<file path="src/rtl/hazard_light_sched_pkg.sv">
// hazard_pkg: shared types and helpers for the hazard-light scheduler.
//   mode_t        : sequencer mode-select encoding
//   state_t       : scheduler FSM states
//   mode_len()    : steps in one pattern for a given mode
//   grant_to_mode(): decode of a one-hot grant into the sequencer select
//   idx_after()   : round-robin index following a one-hot owner
package hazard_pkg;

  typedef enum logic [1:0] {
    MODE_CENTER = 2'b00,
    MODE_UP     = 2'b01,
    MODE_DOWN   = 2'b10,
    MODE_OFF    = 2'b11
  } mode_t;

  typedef enum logic {
    ST_IDLE = 1'b0,
    ST_RUN  = 1'b1
  } state_t;

  localparam logic [1:0] LEN_CENTER = 2'd2;
  localparam logic [1:0] LEN_SWEEP  = 2'd3;

  // Pattern length; OFF never runs a pattern, so it reports a single step.
  function automatic logic [1:0] mode_len(input mode_t m);
    case (m)
      MODE_CENTER:      mode_len = LEN_CENTER;
      MODE_UP,
      MODE_DOWN:        mode_len = LEN_SWEEP;
      default:          mode_len = 2'd1;
    endcase
  endfunction

  function automatic mode_t grant_to_mode(input logic [2:0] g);
    case (g)
      3'b001:  grant_to_mode = MODE_CENTER;
      3'b010:  grant_to_mode = MODE_UP;
      3'b100:  grant_to_mode = MODE_DOWN;
      default: grant_to_mode = MODE_OFF;
    endcase
  endfunction

  // Position after the owner in round-robin order (wraps 2 -> 0).
  function automatic logic [1:0] idx_after(input logic [2:0] g);
    case (g)
      3'b001:  idx_after = 2'd1;
      3'b010:  idx_after = 2'd2;
      3'b100:  idx_after = 2'd0;
      default: idx_after = 2'd0;
    endcase
  endfunction

endpackage

</file>
<file path="src/rtl/hazard_light_sched_rr_pick3.sv">
// rr_pick3: combinational round-robin picker for three requesters.
//   i_req   [2:0] : request bits
//   i_start [1:0] : first index to consider (0..2)
//   o_pick  [2:0] : one-hot first asserted request at or after i_start, 000 if none
module rr_pick3
  import hazard_pkg::*;
(
  input  logic [2:0] i_req,
  input  logic [1:0] i_start,
  output logic [2:0] o_pick
);

  // Fixed priority chain rotated by the start index.
  always_comb begin
    o_pick = 3'b000;
    case (i_start)
      2'd0: begin
        if      (i_req[0]) o_pick = 3'b001;
        else if (i_req[1]) o_pick = 3'b010;
        else if (i_req[2]) o_pick = 3'b100;
        else               o_pick = 3'b000;
      end
      2'd1: begin
        if      (i_req[1]) o_pick = 3'b010;
        else if (i_req[2]) o_pick = 3'b100;
        else if (i_req[0]) o_pick = 3'b001;
        else               o_pick = 3'b000;
      end
      2'd2: begin
        if      (i_req[2]) o_pick = 3'b100;
        else if (i_req[0]) o_pick = 3'b001;
        else if (i_req[1]) o_pick = 3'b010;
        else               o_pick = 3'b000;
      end
      default: o_pick = 3'b000;
    endcase
  end

endmodule

</file>
<file path="src/rtl/hazard_light_sched.sv">
// hazard_light_sched: round-robin owner scheduling for one shared
// three-lamp hazard-light sequencer. Grants change only at pattern
// boundaries; an owner keeps the sequencer for at least HOLD patterns
// while others wait.
//   HOLD        : minimum whole patterns per grant when contended (>= 1)
//   clk         : rising-edge clock
//   reset_n     : asynchronous active-low reset
//   req   [2:0] : level requests (0 center, 1 sweep-up, 2 sweep-down)
//   mode  [1:0] : sequencer select, registered decode of grant
//   grant [2:0] : one-hot owner, 000 when idle
//   phase [1:0] : step within the current pattern
//   busy        : high while a pattern is running
module hazard_light_sched
  import hazard_pkg::*;
#(
  parameter int HOLD = 2
) (
  input  logic       clk,
  input  logic       reset_n,
  input  logic [2:0] req,
  output logic [1:0] mode,
  output logic [2:0] grant,
  output logic [1:0] phase,
  output logic       busy
);

  localparam int             CW     = (HOLD < 1) ? 1 : $clog2(HOLD + 1);
  localparam logic [CW-1:0]  HOLD_C = CW'(HOLD);

  state_t        r_state;
  mode_t         r_mode;
  logic [2:0]    r_grant;
  logic [1:0]    r_phase;
  logic [1:0]    r_ptr;
  logic [CW-1:0] r_cnt;
  logic          r_busy;

  logic [2:0]    w_idle_pick;
  logic [2:0]    w_other_pick;
  logic [2:0]    w_req_others;
  logic [1:0]    w_after_owner;
  logic [1:0]    w_len;
  logic          w_boundary;
  logic          w_owner_req;
  logic [CW-1:0] w_cnt_next;
  logic          w_handover;
  logic          w_release;

  assign w_req_others  = req & ~r_grant;
  assign w_after_owner = idx_after(r_grant);

  // Winner when starting from IDLE: scan from the RR pointer.
  rr_pick3 u_pick_idle (
    .i_req   (req),
    .i_start (r_ptr),
    .o_pick  (w_idle_pick)
  );

  // Successor candidate at a boundary: scan from just after the owner,
  // excluding the owner itself.
  rr_pick3 u_pick_next (
    .i_req   (w_req_others),
    .i_start (w_after_owner),
    .o_pick  (w_other_pick)
  );

  // Boundary detection and the yield/continue/release decision.
  always_comb begin
    w_len       = mode_len(r_mode);
    w_boundary  = (r_state == ST_RUN) && (r_phase == (w_len - 2'd1));
    w_owner_req = |(req & r_grant);
    // Count including the pattern that ends at this boundary, saturating.
    if (r_cnt >= HOLD_C) begin
      w_cnt_next = HOLD_C;
    end else begin
      w_cnt_next = r_cnt + CW'(1);
    end
    w_handover = 1'b0;
    w_release  = 1'b0;
    if (!w_owner_req) begin
      w_handover = |w_other_pick;
      w_release  = ~|w_other_pick;
    end else if ((w_cnt_next >= HOLD_C) && (|w_other_pick)) begin
      w_handover = 1'b1;
      w_release  = 1'b0;
    end else begin
      w_handover = 1'b0;
      w_release  = 1'b0;
    end
  end

  // Scheduler FSM with phase/pattern counters and registered outputs.
  always_ff @(posedge clk or negedge reset_n) begin
    if (!reset_n) begin
      r_state <= ST_IDLE;
      r_mode  <= MODE_OFF;
      r_grant <= 3'b000;
      r_phase <= 2'd0;
      r_ptr   <= 2'd0;
      r_cnt   <= {CW{1'b0}};
      r_busy  <= 1'b0;
    end else begin
      case (r_state)
        ST_IDLE: begin
          // Sequencer is held at its first step while idle.
          r_phase <= 2'd0;
          r_cnt   <= {CW{1'b0}};
          if (|req) begin
            r_state <= ST_RUN;
            r_grant <= w_idle_pick;
            r_mode  <= grant_to_mode(w_idle_pick);
            r_ptr   <= idx_after(w_idle_pick);
            r_busy  <= 1'b1;
          end else begin
            r_grant <= 3'b000;
            r_mode  <= MODE_OFF;
            r_busy  <= 1'b0;
          end
        end
        ST_RUN: begin
          if (!w_boundary) begin
            r_phase <= r_phase + 2'd1;
          end else begin
            r_phase <= 2'd0;
            if (w_handover) begin
              r_grant <= w_other_pick;
              r_mode  <= grant_to_mode(w_other_pick);
              r_ptr   <= idx_after(w_other_pick);
              r_cnt   <= {CW{1'b0}};
            end else if (w_release) begin
              r_state <= ST_IDLE;
              r_grant <= 3'b000;
              r_mode  <= MODE_OFF;
              r_busy  <= 1'b0;
              r_cnt   <= {CW{1'b0}};
            end else begin
              r_cnt   <= w_cnt_next;
            end
          end
        end
        default: begin
          r_state <= ST_IDLE;
          r_mode  <= MODE_OFF;
          r_grant <= 3'b000;
          r_phase <= 2'd0;
          r_cnt   <= {CW{1'b0}};
          r_busy  <= 1'b0;
        end
      endcase
    end
  end

  assign mode  = r_mode;
  assign grant = r_grant;
  assign phase = r_phase;
  assign busy  = r_busy;

endmodule

</file>
<file path="config.mk">
export PLATFORM = ihp-sg13g2
export DESIGN_NAME = hazard_light_sched
export DESIGN_NICKNAME = d
export VERILOG_FILES = /design/src/rtl/hazard_light_sched_pkg.sv /design/src/rtl/hazard_light_sched_rr_pick3.sv /design/src/rtl/hazard_light_sched.sv
export SDC_FILE = /design/constraint.sdc
export NUM_CORES = 1
export LEC_CHECK = 0
export BUFFER_PORTS_ARGS = -buffer_cell sg13g2_buf_2
export CORE_AREA = 20 20 83 86
export CTS_CLUSTER_DIAMETER = 80
export CTS_CLUSTER_SIZE = 7
export DETAILED_ROUTE_END_ITERATION = 8
export DIE_AREA = 0 0 103 106
export SLEW_MARGIN = 20
export SYNTH_ARGS = -nofsm -noshare
export SYNTH_HDL_FRONTEND = slang
export SYNTH_SLANG_ARGS = --single-unit
</file>
<file path="constraint.sdc">
create_clock -name clk -period 2.9 [get_ports clk]
set_input_delay 0.87 -clock clk [delete_from_list [all_inputs] [get_ports clk]]
set_output_delay 0.87 -clock clk [all_outputs]
set_load 0.01 [all_outputs]
</file>
==> impl_metrics.json, run 1 <==
{
  "largest_net_degree_at_the_start_of_global_routing": 9,
  "mostFrequentLayoutCell": "buf_2",
  "setup_total_negative_slack_ns": 0,
  "die_area_um2": 10920,
  "detail_route.drc_violations": 0,
  "grt_setup_unrepaired": "false",
  "finished_cell_area_um2": 1696,
  "area_delta_synth_final_pct": 7.719,
  "syn_avg_cell_area_um2": 14.86,
  "routed_wl_um": 2845,
  "first_pass_grt_wire_length_um": 5076,
  "swShare": 0.3276,
  "tritoncts.num_buffers": 3,
  "tritoncts": "done",
  "synth_comb_area_leader": "simple AND/OR/NAND/NOR gates",
  "timing.critical_path.from_type": "primary input",
  "clockPowerShare": 0.072,
  "critPathMaxFanout": 8,
  "die_h_um": 106,
  "worstPathArrival_ns": 1.86,
  "report.final.hold_viol_count": 0,
  "library_cell_used_as_clock_root_buffer": "buf_2",
  "maxCapViolCount": 0,
  "synth.yosys.seq_area_share": 0.4044,
  "multiInputGateArea_um2": 832.8,
  "nWellTaps": 0,
  "dpl_cell_area_um2": 1664,
  "count_of_buffers_added_by_post_cts_timing_repair_for_setup": 0,
  "path_buf_inv": 2,
  "max_freq_mhz": 556.5,
  "power-per-cell-area_nw_per_um2": 469.4,
  "dp_hpwl_um": 2288,
  "drt_first_iter_violations": 56,
  "report.final.slew_viol_count": 0,
  "cts_resized": 0,
  "post_cts_hold_buffer_count": 0,
  "leakagePower_nw": 134.9,
  "grt_pass1_vias": 848,
  "worst_hold_margin_ns": 0.3048,
  "least_margin_pin_slew_ns": 0.2256,
  "ant_nets": 0,
  "reported_net_switching_power_w": 0.0002609,
  "initial_standard_cell_utilization_of_the_core": 0.4173,
  "share_of_cells_above_drive_strength_1": 0.1694,
  "timing.slew.headroom": 0.9100,
  "syn_nets": 111,
  "num_rows": 16,
  "numPlacedInstances": 120,
  "critical_path_end_type": "flip-flop",
  "synth_simple_gate_area_share": 0.3111,
  "via_per_inst": 6.395,
  "worstSetupPathType": "in -> reg",
  "floorplan.io_pins": 13,
  "timing.final.setup_violations": 0,
  "layout.cells.non_filler": 124,
  "track_usage": 0.04104,
  "layout_min_cycle_time_ns": 1.797,
  "antenna_cells": 0,
  "clock_latency_ns": 0.17,
  "finalWeightedCongestion": 0.4681,
  "final.setup_skew_ns": 0.003629,
  "core_area_um2": 3774,
  "cp_cell_sequence": "buf_2 > buf_1 > a22oi_1 > a21o_1 > a21oi_2 > nor2_2 > mux2_1",
  "cp.required_ns": 2.96,
  "power_frac_comb": 0.431,
  "syn-cell-area_um2": 1575,
  "ctsHtreeMaxLevel": 1,
  "critical_path.top_delay_family": "compound AO/OA/AOI/OAI gates",
  "grt.overflow.total": 0,
  "grt_antenna_before_repair": 0,
  "layout.area.seq_um2": 636.9,
  "outcome": "completed",
  "timing.critical_path.slowest_stage_cell": "a21o_1",
  "count_of_state_elements_after_synthesis": 13,
  "layout.filler_cells": 245,
  "wl_per_cell_um": 22.94,
  "synth_mux_area_frac": 0.03457,
  "clock_path_buffers": 2,
  "dieWidth_um": 103,
  "ir_drop_v": 0.002794,
  "final.period_utilization": 0.6196,
  "timing.hold.worst.class": "reg -> reg",
  "postSynthCellCount": 106,
  "synth_xor_xnor_area_share": 0.009218,
  "most-common-layout-cells": "15 x buf_2, 13 x dfrbpq_1, 10 x inv_1, 9 x o21ai_1",
  "p_seq_frac": 0.497,
  "fanout_violations": 0,
  "route.vias.total": 793,
  "sink_count": 13,
  "nNetsFinal": 130,
  "io_buffers": 12,
  "clock_transition_at_path_regs_ns": 0.07,
  "timing.critical_path.slowest_cell_delay_ns": 0.21,
  "synth_warnings": 1,
  "unique_masters_post_synth": 28,
  "cellInternalPower_w": 0.0005354,
  "synth-compound-area-share": 0.1738,
  "drt_first_pass_iters": 4
}
## cell type report
class                      instances  area share
inverter                           9     0.02888
clock inverter                     1    0.003209
timing repair buffer              17     0.08556
multi-input combinational         81      0.4909
sequential                        13      0.3754
clock buffer                       3     0.01604
## metrics by stage
| step | util | setup slack, ns | power, W |
|---|---|---|---|
| 2_1_floorplan | - | 1.182 | 0.0006534 |
| 3_3_place_gp | 0.4409 | 0.9860 | 0.0007369 |
| 3_5_place_dp | 0.4409 | 0.9210 | 0.0007457 |
| 4_1_cts | 0.4495 | 1.115 | 0.0008018 |
| 5_1_grt | 0.4495 | 1.027 | 0.0008573 |
| 6_report | 0.4495 | 1.103 | 0.0007963 |
## power groups by stage
stage	clock, W	sequential, W	combinational, W
floorplan	0	0.000394	0.000260
global placement	0	0.000399	0.000338
detailed placement	0	0.000402	0.000344
CTS	0.0000590	0.000397	0.000346
global route	0.0000651	0.000406	0.000386
finish	0.0000570	0.000396	0.000343
## cell families (layout without fill, tap and decap cells)
logic type,Yosys count,after routing
buffers and inverters,12,30
XOR/XNOR,1,1
multiplexers,3,3
AND/OR/NAND/NOR,51,51
AO/OA/AOI/OAI,26,26
flip-flops,13,13
## worst paths after layout
| check | from | end | slack, ns | cells past startpoint |
|---|---|---|---|---|
| max in group asynchronous | reset_n | r_ptr[1]$_DFFE_PN0P_ | 1.69 | 2 |
| hold reg to reg | r_cnt[1]$_DFFE_PN0P_ | r_cnt[1]$_DFFE_PN0P_ | 0.30 | 2 |
| hold / removal | r_cnt[1]$_DFFE_PN0P_ | r_cnt[1]$_DFFE_PN0P_ | 0.30 | 2 |
| min in group asynchronous | reset_n | r_state$_DFF_PN0_ | 0.91 | 1 |
| setup reg to reg | phase[0]$_DFF_PN0_ | mode[0]$_DFFE_PN1P_ | 1.73 | 5 |
| setup / recovery | req[2] | mode[0]$_DFFE_PN1P_ | 1.10 | 7 |
## synthesized netlist by cell type
cell / count / area (um2)
nor2b_1: 7 / 63.50
nor3_1: 1 / 9.072
nand2_1: 6 / 43.55
and3_1: 3 / 38.10
a221oi_1: 2 / 29.03
nor2_1: 7 / 50.80
nor4_1: 1 / 10.89
o21ai_1: 9 / 81.65
nor3_2: 1 / 16.33
or3_1: 2 / 25.40
nor2_2: 1 / 10.89
xor2_1: 1 / 14.52
buf_2: 1 / 9.072
a21oi_2: 1 / 14.52
or3_2: 3 / 43.55
a21oi_1: 5 / 45.36
nand3_1: 6 / 54.43
a21o_1: 3 / 38.10
or2_1: 1 / 9.072
nand4_1: 1 / 10.89
and2_1: 5 / 45.36
a22oi_1: 6 / 65.09
nand2b_1: 5 / 45.36
inv_1: 9 / 48.99
buf_8: 2 / 47.17
dfrbpq_1: 13 / 636.9
nand3b_1: 1 / 12.70
mux2_1: 3 / 54.43
## flip-flops by register name, summed over array words and instances, names as in the netlist
signal and count:
busy 1, mode 2, grant 3, phase 2, r_state 1, r_ptr 2
r_cnt 2
## routing by layer
layer	global-route usage	vias to the layer above	wire (um)
Metal2	0.1122	361	1557
Metal5	0	-	0
Metal1	-	415	-
Metal3	0.05991	17	1223
Metal4	0	0	63
## worst register-to-register path, delay by kind of cell (launching register included)
family          cells  stage delay [ns]
simple gates        3             0.48
flops               1             0.24
mux                 1             0.20
compound gates      1             0.14
No activity file was read; power rests on OpenSTA's default activity.
==> run 2, diff against run 1 <==
==> constraint.sdc (replaced) <==
create_clock -name clk -period 1.65 [get_ports clk]
set_input_delay 0.495 -clock clk [delete_from_list [all_inputs] [get_ports clk]]
set_output_delay 0.495 -clock clk [all_outputs]
set_load 0.01 [all_outputs]
==> run 2 against run 1 <==
Compared with the run above:
- design area increased by 0.43%
- sequential power increased by 76%
- die area unchanged
- final cell count increased by 0.81%
- critical path depth decreased by 1
- global-route usage about the same
- hold slack got worse by 0.0098 ns
- clock skew increased by 0.0016 ns
- wire length increased by 4.5%
- critical path type unchanged
==> impl_metrics.json, run 2 (synthesis gave the netlist of run 1 again) <==
{
  "timing.slew.headroom": 0.9107,
  "largest_net_degree_at_the_start_of_global_routing": 9,
  "routed_wl_um": 2972,
  "detail_route.drc_violations": 0,
  "p_total_w": 0.001398,
  "num_rows": 16,
  "least_margin_pin_slew_ns": 0.2238,
  "floorplan.io_pins": 13,
  "wl_per_cell_um": 23.78,
  "grt_pass1_vias": 823,
  "multiInputGateArea_um2": 832.8,
  "drt_first_pass_iters": 4,
  "outcome": "completed",
  "timing.critical_path.slowest_cell_delay_ns": 0.19,
  "grt_setup_unrepaired": "false",
  "timing.final.setup_violations": 0,
  "ir_drop_v": 0.003872,
  "initial_standard_cell_utilization_of_the_core": 0.4173,
  "track_usage": 0.04152,
  "ctsHtreeMaxLevel": 1,
  "count_of_buffers_added_by_post_cts_timing_repair_for_setup": 0,
  "detailroute.wirelength.metal4_um": 98,
  "timing.critical_path.from_type": "primary input",
  "area_delta_synth_final_pct": 8.180,
  "timing.hold.worst.class": "reg -> reg",
  "clock_latency_ns": 0.17,
  "power-per-cell-area_nw_per_um2": 820.6,
  "via_per_inst": 6.432,
  "metal3_wirelength_um": 1270,
  "clock_transition_at_path_regs_ns": 0.07,
  "ant_nets": 0,
  "finalWeightedCongestion": 0.4680,
  "grt_antenna_before_repair": 0,
  "setup_ws_ns": 0.3225,
  "route.vias.total": 804,
  "sink_count": 13,
  "fanout_violations": 0,
  "grt.overflow.total": 0,
  "first_pass_grt_wire_length_um": 5047,
  "clock_path_buffers": 2,
  "nWellTaps": 0,
  "most-common-layout-cells": "15 x buf_2, 13 x dfrbpq_1, 10 x inv_1, 9 x o21ai_1",
  "worstSetupPathType": "in -> reg",
  "timing.critical_path.slowest_stage_cell": "nor2b_1",
  "share_of_cells_above_drive_strength_1": 0.1680,
  "cts_resized": 0,
  "die_area_um2": 10920,
  "path_buf_inv": 1,
  "setup_total_negative_slack_ns": 0,
  "mostFrequentLayoutCell": "buf_2",
  "finished_cell_area_um2": 1704,
  "layout_min_cycle_time_ns": 1.328,
  "worst_hold_margin_ns": 0.2950,
  "tritoncts.num_buffers": 3,
  "report.final.hold_viol_count": 0,
  "final.period_utilization": 0.8046,
  "critical_path_end_type": "flip-flop",
  "report.final.slew_viol_count": 0,
  "layout.area.seq_um2": 636.9,
  "dpl_cell_area_um2": 1671,
  "post_cts_hold_buffer_count": 0,
  "highest-signal-layer": "Metal4",
  "antenna_cells": 0,
  "layout.filler_cells": 246,
  "io_buffers": 12,
  "dp_hpwl_um": 2393,
  "worstPathArrival_ns": 1.39,
  "leakagePower_nw": 134.6,
  "tritoncts": "done",
  "critPathMaxFanout": 6,
  "place_worst_setup_slack_ns": 0.1377,
  "critical_path.top_delay_family": "simple AND/OR/NAND/NOR gates",
  "die_h_um": 106,
  "maxCapViolCount": 0,
  "largest_reg_flops": 3,
  "dieWidth_um": 103,
  "library_cell_used_as_clock_root_buffer": "buf_2",
  "drt_first_iter_violations": 47,
  "core_area_um2": 3774,
  "final.setup_skew_ns": 0.005274,
  "max_freq_mhz": 753.3,
  "cp_cell_sequence": "buf_2 > nor2b_1 > or3_2 > a21oi_2 > nor2_2 > mux2_1",
  "nNetsFinal": 131,
  "cp.required_ns": 1.71,
  "routed_metal2_length_um": 1602
}
-- run 2: stage by stage --
stage / std cells / util
floorplan: 106 / -
global placement: 121 / 0.4428
detailed placement: 121 / 0.4428
CTS: 125 / 0.4514
global route: 125 / 0.4514
finish: 125 / 0.4514
-- run 2: routing by layer --
metal | track usage | vias up
Metal2 | 0.1145 | 363
Metal5 | 0 | -
Metal4 | 0 | 0
Metal3 | 0.05991 | 21
Metal1 | - | 420
-- run 2: area by class of cell --
| class | instances | area share |
|---|---|---|
| multi-input combinational | 81 | 0.4888 |
| sequential | 13 | 0.3738 |
| timing repair buffer | 18 | 0.08946 |
| inverter | 9 | 0.02875 |
| clock buffer | 3 | 0.01597 |
| clock inverter | 1 | 0.003195 |
-- run 2: worst paths after layout --
kind                                       from  cells after the start  slack, ns                   end
max in group asynchronous               reset_n                      2       0.82    phase[1]$_DFF_PN0_
min in group asynchronous               reset_n                      1       0.54     r_state$_DFF_PN0_
setup / recovery                         req[0]                      6       0.32   mode[0]$_DFFE_PN1P_
hold / removal             r_cnt[1]$_DFFE_PN0P_                      2       0.29  r_cnt[1]$_DFFE_PN0P_
hold reg to reg            r_cnt[1]$_DFFE_PN0P_                      2       0.29  r_cnt[1]$_DFFE_PN0P_
setup reg to reg             phase[0]$_DFF_PN0_                      5       0.49   mode[0]$_DFFE_PN1P_
-- run 2: power breakdown --
group	total (W)	switching, W	internal [W]
Clock	0.0000983	0.0000599	0.0000383
Sequential	0.000698	0.0000882	0.000610
Combinational	0.000602	0.000308	0.000293
-- run 2: worst reg2reg max path, stage delays in order, from the launching register on --
cell and delay (ns):
dfrbpq_1 0.23, nor2b_1 0.14, a22oi_1 0.15, and3_1 0.18
nor2_2 0.16, mux2_1 0.19
==> run 3, diff against run 2 <==
==> constraint.sdc (replaced) <==
create_clock -name clk -period 1.2 [get_ports clk]
set_input_delay 0.36 -clock clk [delete_from_list [all_inputs] [get_ports clk]]
set_output_delay 0.36 -clock clk [all_outputs]
set_load 0.01 [all_outputs]
==> run 3 against run 2 <==
Compared with the run above:
- first-iteration DRC count increased by 26%
- final cell count is 17% higher
- clock power grew 43%
- global-route usage increased by 0.29 points
- combinational power rose by 54%
- hold slack improved by 0.0028 ns
==> impl_metrics.json, run 3 (synthesis gave the netlist of run 1 again) <==
{
  "finished_cell_area_um2": 1878,
  "leakagePower_nw": 123.5,
  "timing.critical_path.from_type": "flip-flop",
  "detailroute.wirelength.metal4_um": 80,
  "p_total_w": 0.002030,
  "largest_net_degree_at_the_start_of_global_routing": 9,
  "floorplan.io_pins": 13,
  "drt_first_pass_iters": 4,
  "endpoint_of_the_worst_register_to_register_path": "grant[2]$_DFFE_PN0P_",
  "power-per-cell-area_nw_per_um2": 1081,
  "path_buf_inv": 0,
  "cp.required_ns": 1.26,
  "nWellTaps": 0,
  "most-common-layout-cells": "23 x buf_1, 18 x buf_2, 13 x dfrbpq_1, 10 x inv_1, 9 x o21ai_1",
  "core_area_um2": 3774,
  "nNetsFinal": 152,
  "tritoncts.num_buffers": 3,
  "worstSetupPathType": "reg -> reg",
  "dieWidth_um": 103,
  "drt_first_iter_violations": 59,
  "clock_path_buffers": 2,
  "grt.overflow.total": 0,
  "layout.filler_cells": 241,
  "final.period_utilization": 0.9346,
  "reg2reg_slack_ns": 0.08,
  "dpl_cell_area_um2": 1838,
  "hold-path-endpoint": "r_cnt[1]$_DFFE_PN0P_",
  "timing.hold.worst.start": "r_cnt[1]$_DFFE_PN0P_",
  "tritoncts": "done",
  "timing.hold.worst_path_depth": 2,
  "metal3_wirelength_um": 1279,
  "clock_latency_ns": 0.18,
  "max_freq_mhz": 891.6,
  "setup_total_negative_slack_ns": 0,
  "final.setup_skew_ns": 0.01077,
  "grt_setup_unrepaired": "false",
  "sink_count": 13,
  "finalWeightedCongestion": 0.4678,
  "library_cell_used_as_clock_root_buffer": "buf_2",
  "critical_path_end_type": "flip-flop",
  "grt_antenna_before_repair": 0,
  "timing.hold.worst.class": "reg -> reg",
  "critPathMaxFanout": 5,
  "timing.critical_path.slowest_stage_cell": "dfrbpq_1",
  "via_per_inst": 6.007,
  "least_margin_pin_slew_ns": 0.2123,
  "ir_drop_v": 0.004879,
  "area_delta_synth_final_pct": 19.24,
  "die_h_um": 106,
  "die_area_um2": 10920,
  "largest_reg_flops": 3,
  "worstPathArrival_ns": 1.18,
  "routed_metal2_length_um": 1845,
  "wl_per_cell_um": 21.96,
  "io_buffers": 12,
  "ctsHtreeMaxLevel": 1,
  "first_pass_grt_wire_length_um": 5421,
  "report.final.slew_viol_count": 0,
  "share_of_cells_above_drive_strength_1": 0.1781,
  "critical_path.top_delay_family": "simple AND/OR/NAND/NOR gates",
  "timing.final.setup_violations": 0,
  "r2r.worst_path.cells": 5,
  "maxCapViolCount": 0,
  "layout.area.seq_um2": 636.9,
  "clock_transition_at_path_regs_ns": 0.08,
  "layout_min_cycle_time_ns": 1.122,
  "timing.slew.headroom": 0.9153,
  "route.vias.total": 877,
  "initial_standard_cell_utilization_of_the_core": 0.4173,
  "grt_pass1_vias": 889,
  "mostFrequentLayoutCell": "buf_1",
  "timing.critical_path.slowest_cell_delay_ns": 0.24,
  "routed_wl_um": 3206,
  "track_usage": 0.04441,
  "fanout_violations": 0,
  "cp_cell_sequence": "xor2_1 > or3_1 > and3_2 > nor2_2 > mux2_1",
  "multiInputGateArea_um2": 832.8,
  "antenna_cells": 0,
  "outcome": "completed",
  "dp_hpwl_um": 2621,
  "num_rows": 16,
  "report.final.hold_viol_count": 0,
  "reg2reg_from": "mode[0]$_DFFE_PN1P_",
  "ant_nets": 0,
  "detail_route.drc_violations": 0,
  "post_cts_hold_buffer_count": 0
}
## run 3: worst max path at each step
stage                        start                   end  slack, ns  cells past startpoint
5_1_grt        mode[0]$_DFFE_PN1P_  grant[2]$_DFFE_PN0P_      0.004                      5
4_1_cts        mode[0]$_DFFE_PN1P_  grant[2]$_DFFE_PN0P_       0.04                      5
3_5_place_dp                req[2]  grant[2]$_DFFE_PN0P_      -0.07                      7
6_report       mode[0]$_DFFE_PN1P_  grant[2]$_DFFE_PN0P_       0.08                      5
2_1_floorplan               req[2]  grant[2]$_DFFE_PN0P_     0.0008                      7
3_3_place_gp                req[2]  r_ptr[1]$_DFFE_PN0P_      -0.04                      7
## run 3: repair_timing
item | 4_1_cts | 5_1_grt
resized for setup | 0 | 1
hold endpoints to repair | 0 | 0
setup buffers | 0 | 1
setup endpoints to repair | 0 | 5
## run 3: layout make-up
type,count,area share
clock buffers,3,0.01449
clock inverters,1,0.002899
inverters,9,0.02609
multi-input cells,81,0.4435
flip-flops and latches,13,0.3391
repair buffers,39,0.1739
## run 3: worst reg2reg max path, stage by stage, from the launching register on
cell and delay [ns]:
dfrbpq_1 0.24, xor2_1 0.12, or3_1 0.18, and3_2 0.15, nor2_2 0.14, mux2_1 0.19
## run 3: metal layers
metal / GRT usage / share of wire
Metal2: 0.1246 / 0.58
Metal3: 0.06254 / 0.40
Metal5: 0 / 0
Metal4: 0 / 0.025
## run 3: per-stage QoR
stage	std cells	worst slack, ns	util	hold WS (ns)
floorplan	106	0.0008062	-	0.2604
global placement	141	-0.04204	0.4870	0.2743
detailed placement	141	-0.07490	0.4870	0.2773
CTS	145	0.04478	0.4957	0.3003
global route	146	0.003776	0.4976	0.3160
finish	146	0.07845	0.4976	0.2977
## run 3: power breakdown
part           switching, W  total, W  internal, W
clock             0.0000882  0.000141    0.0000529
sequential         0.000121  0.000959     0.000838
combinational      0.000460  0.000930     0.000470
total              0.000669   0.00203      0.00136
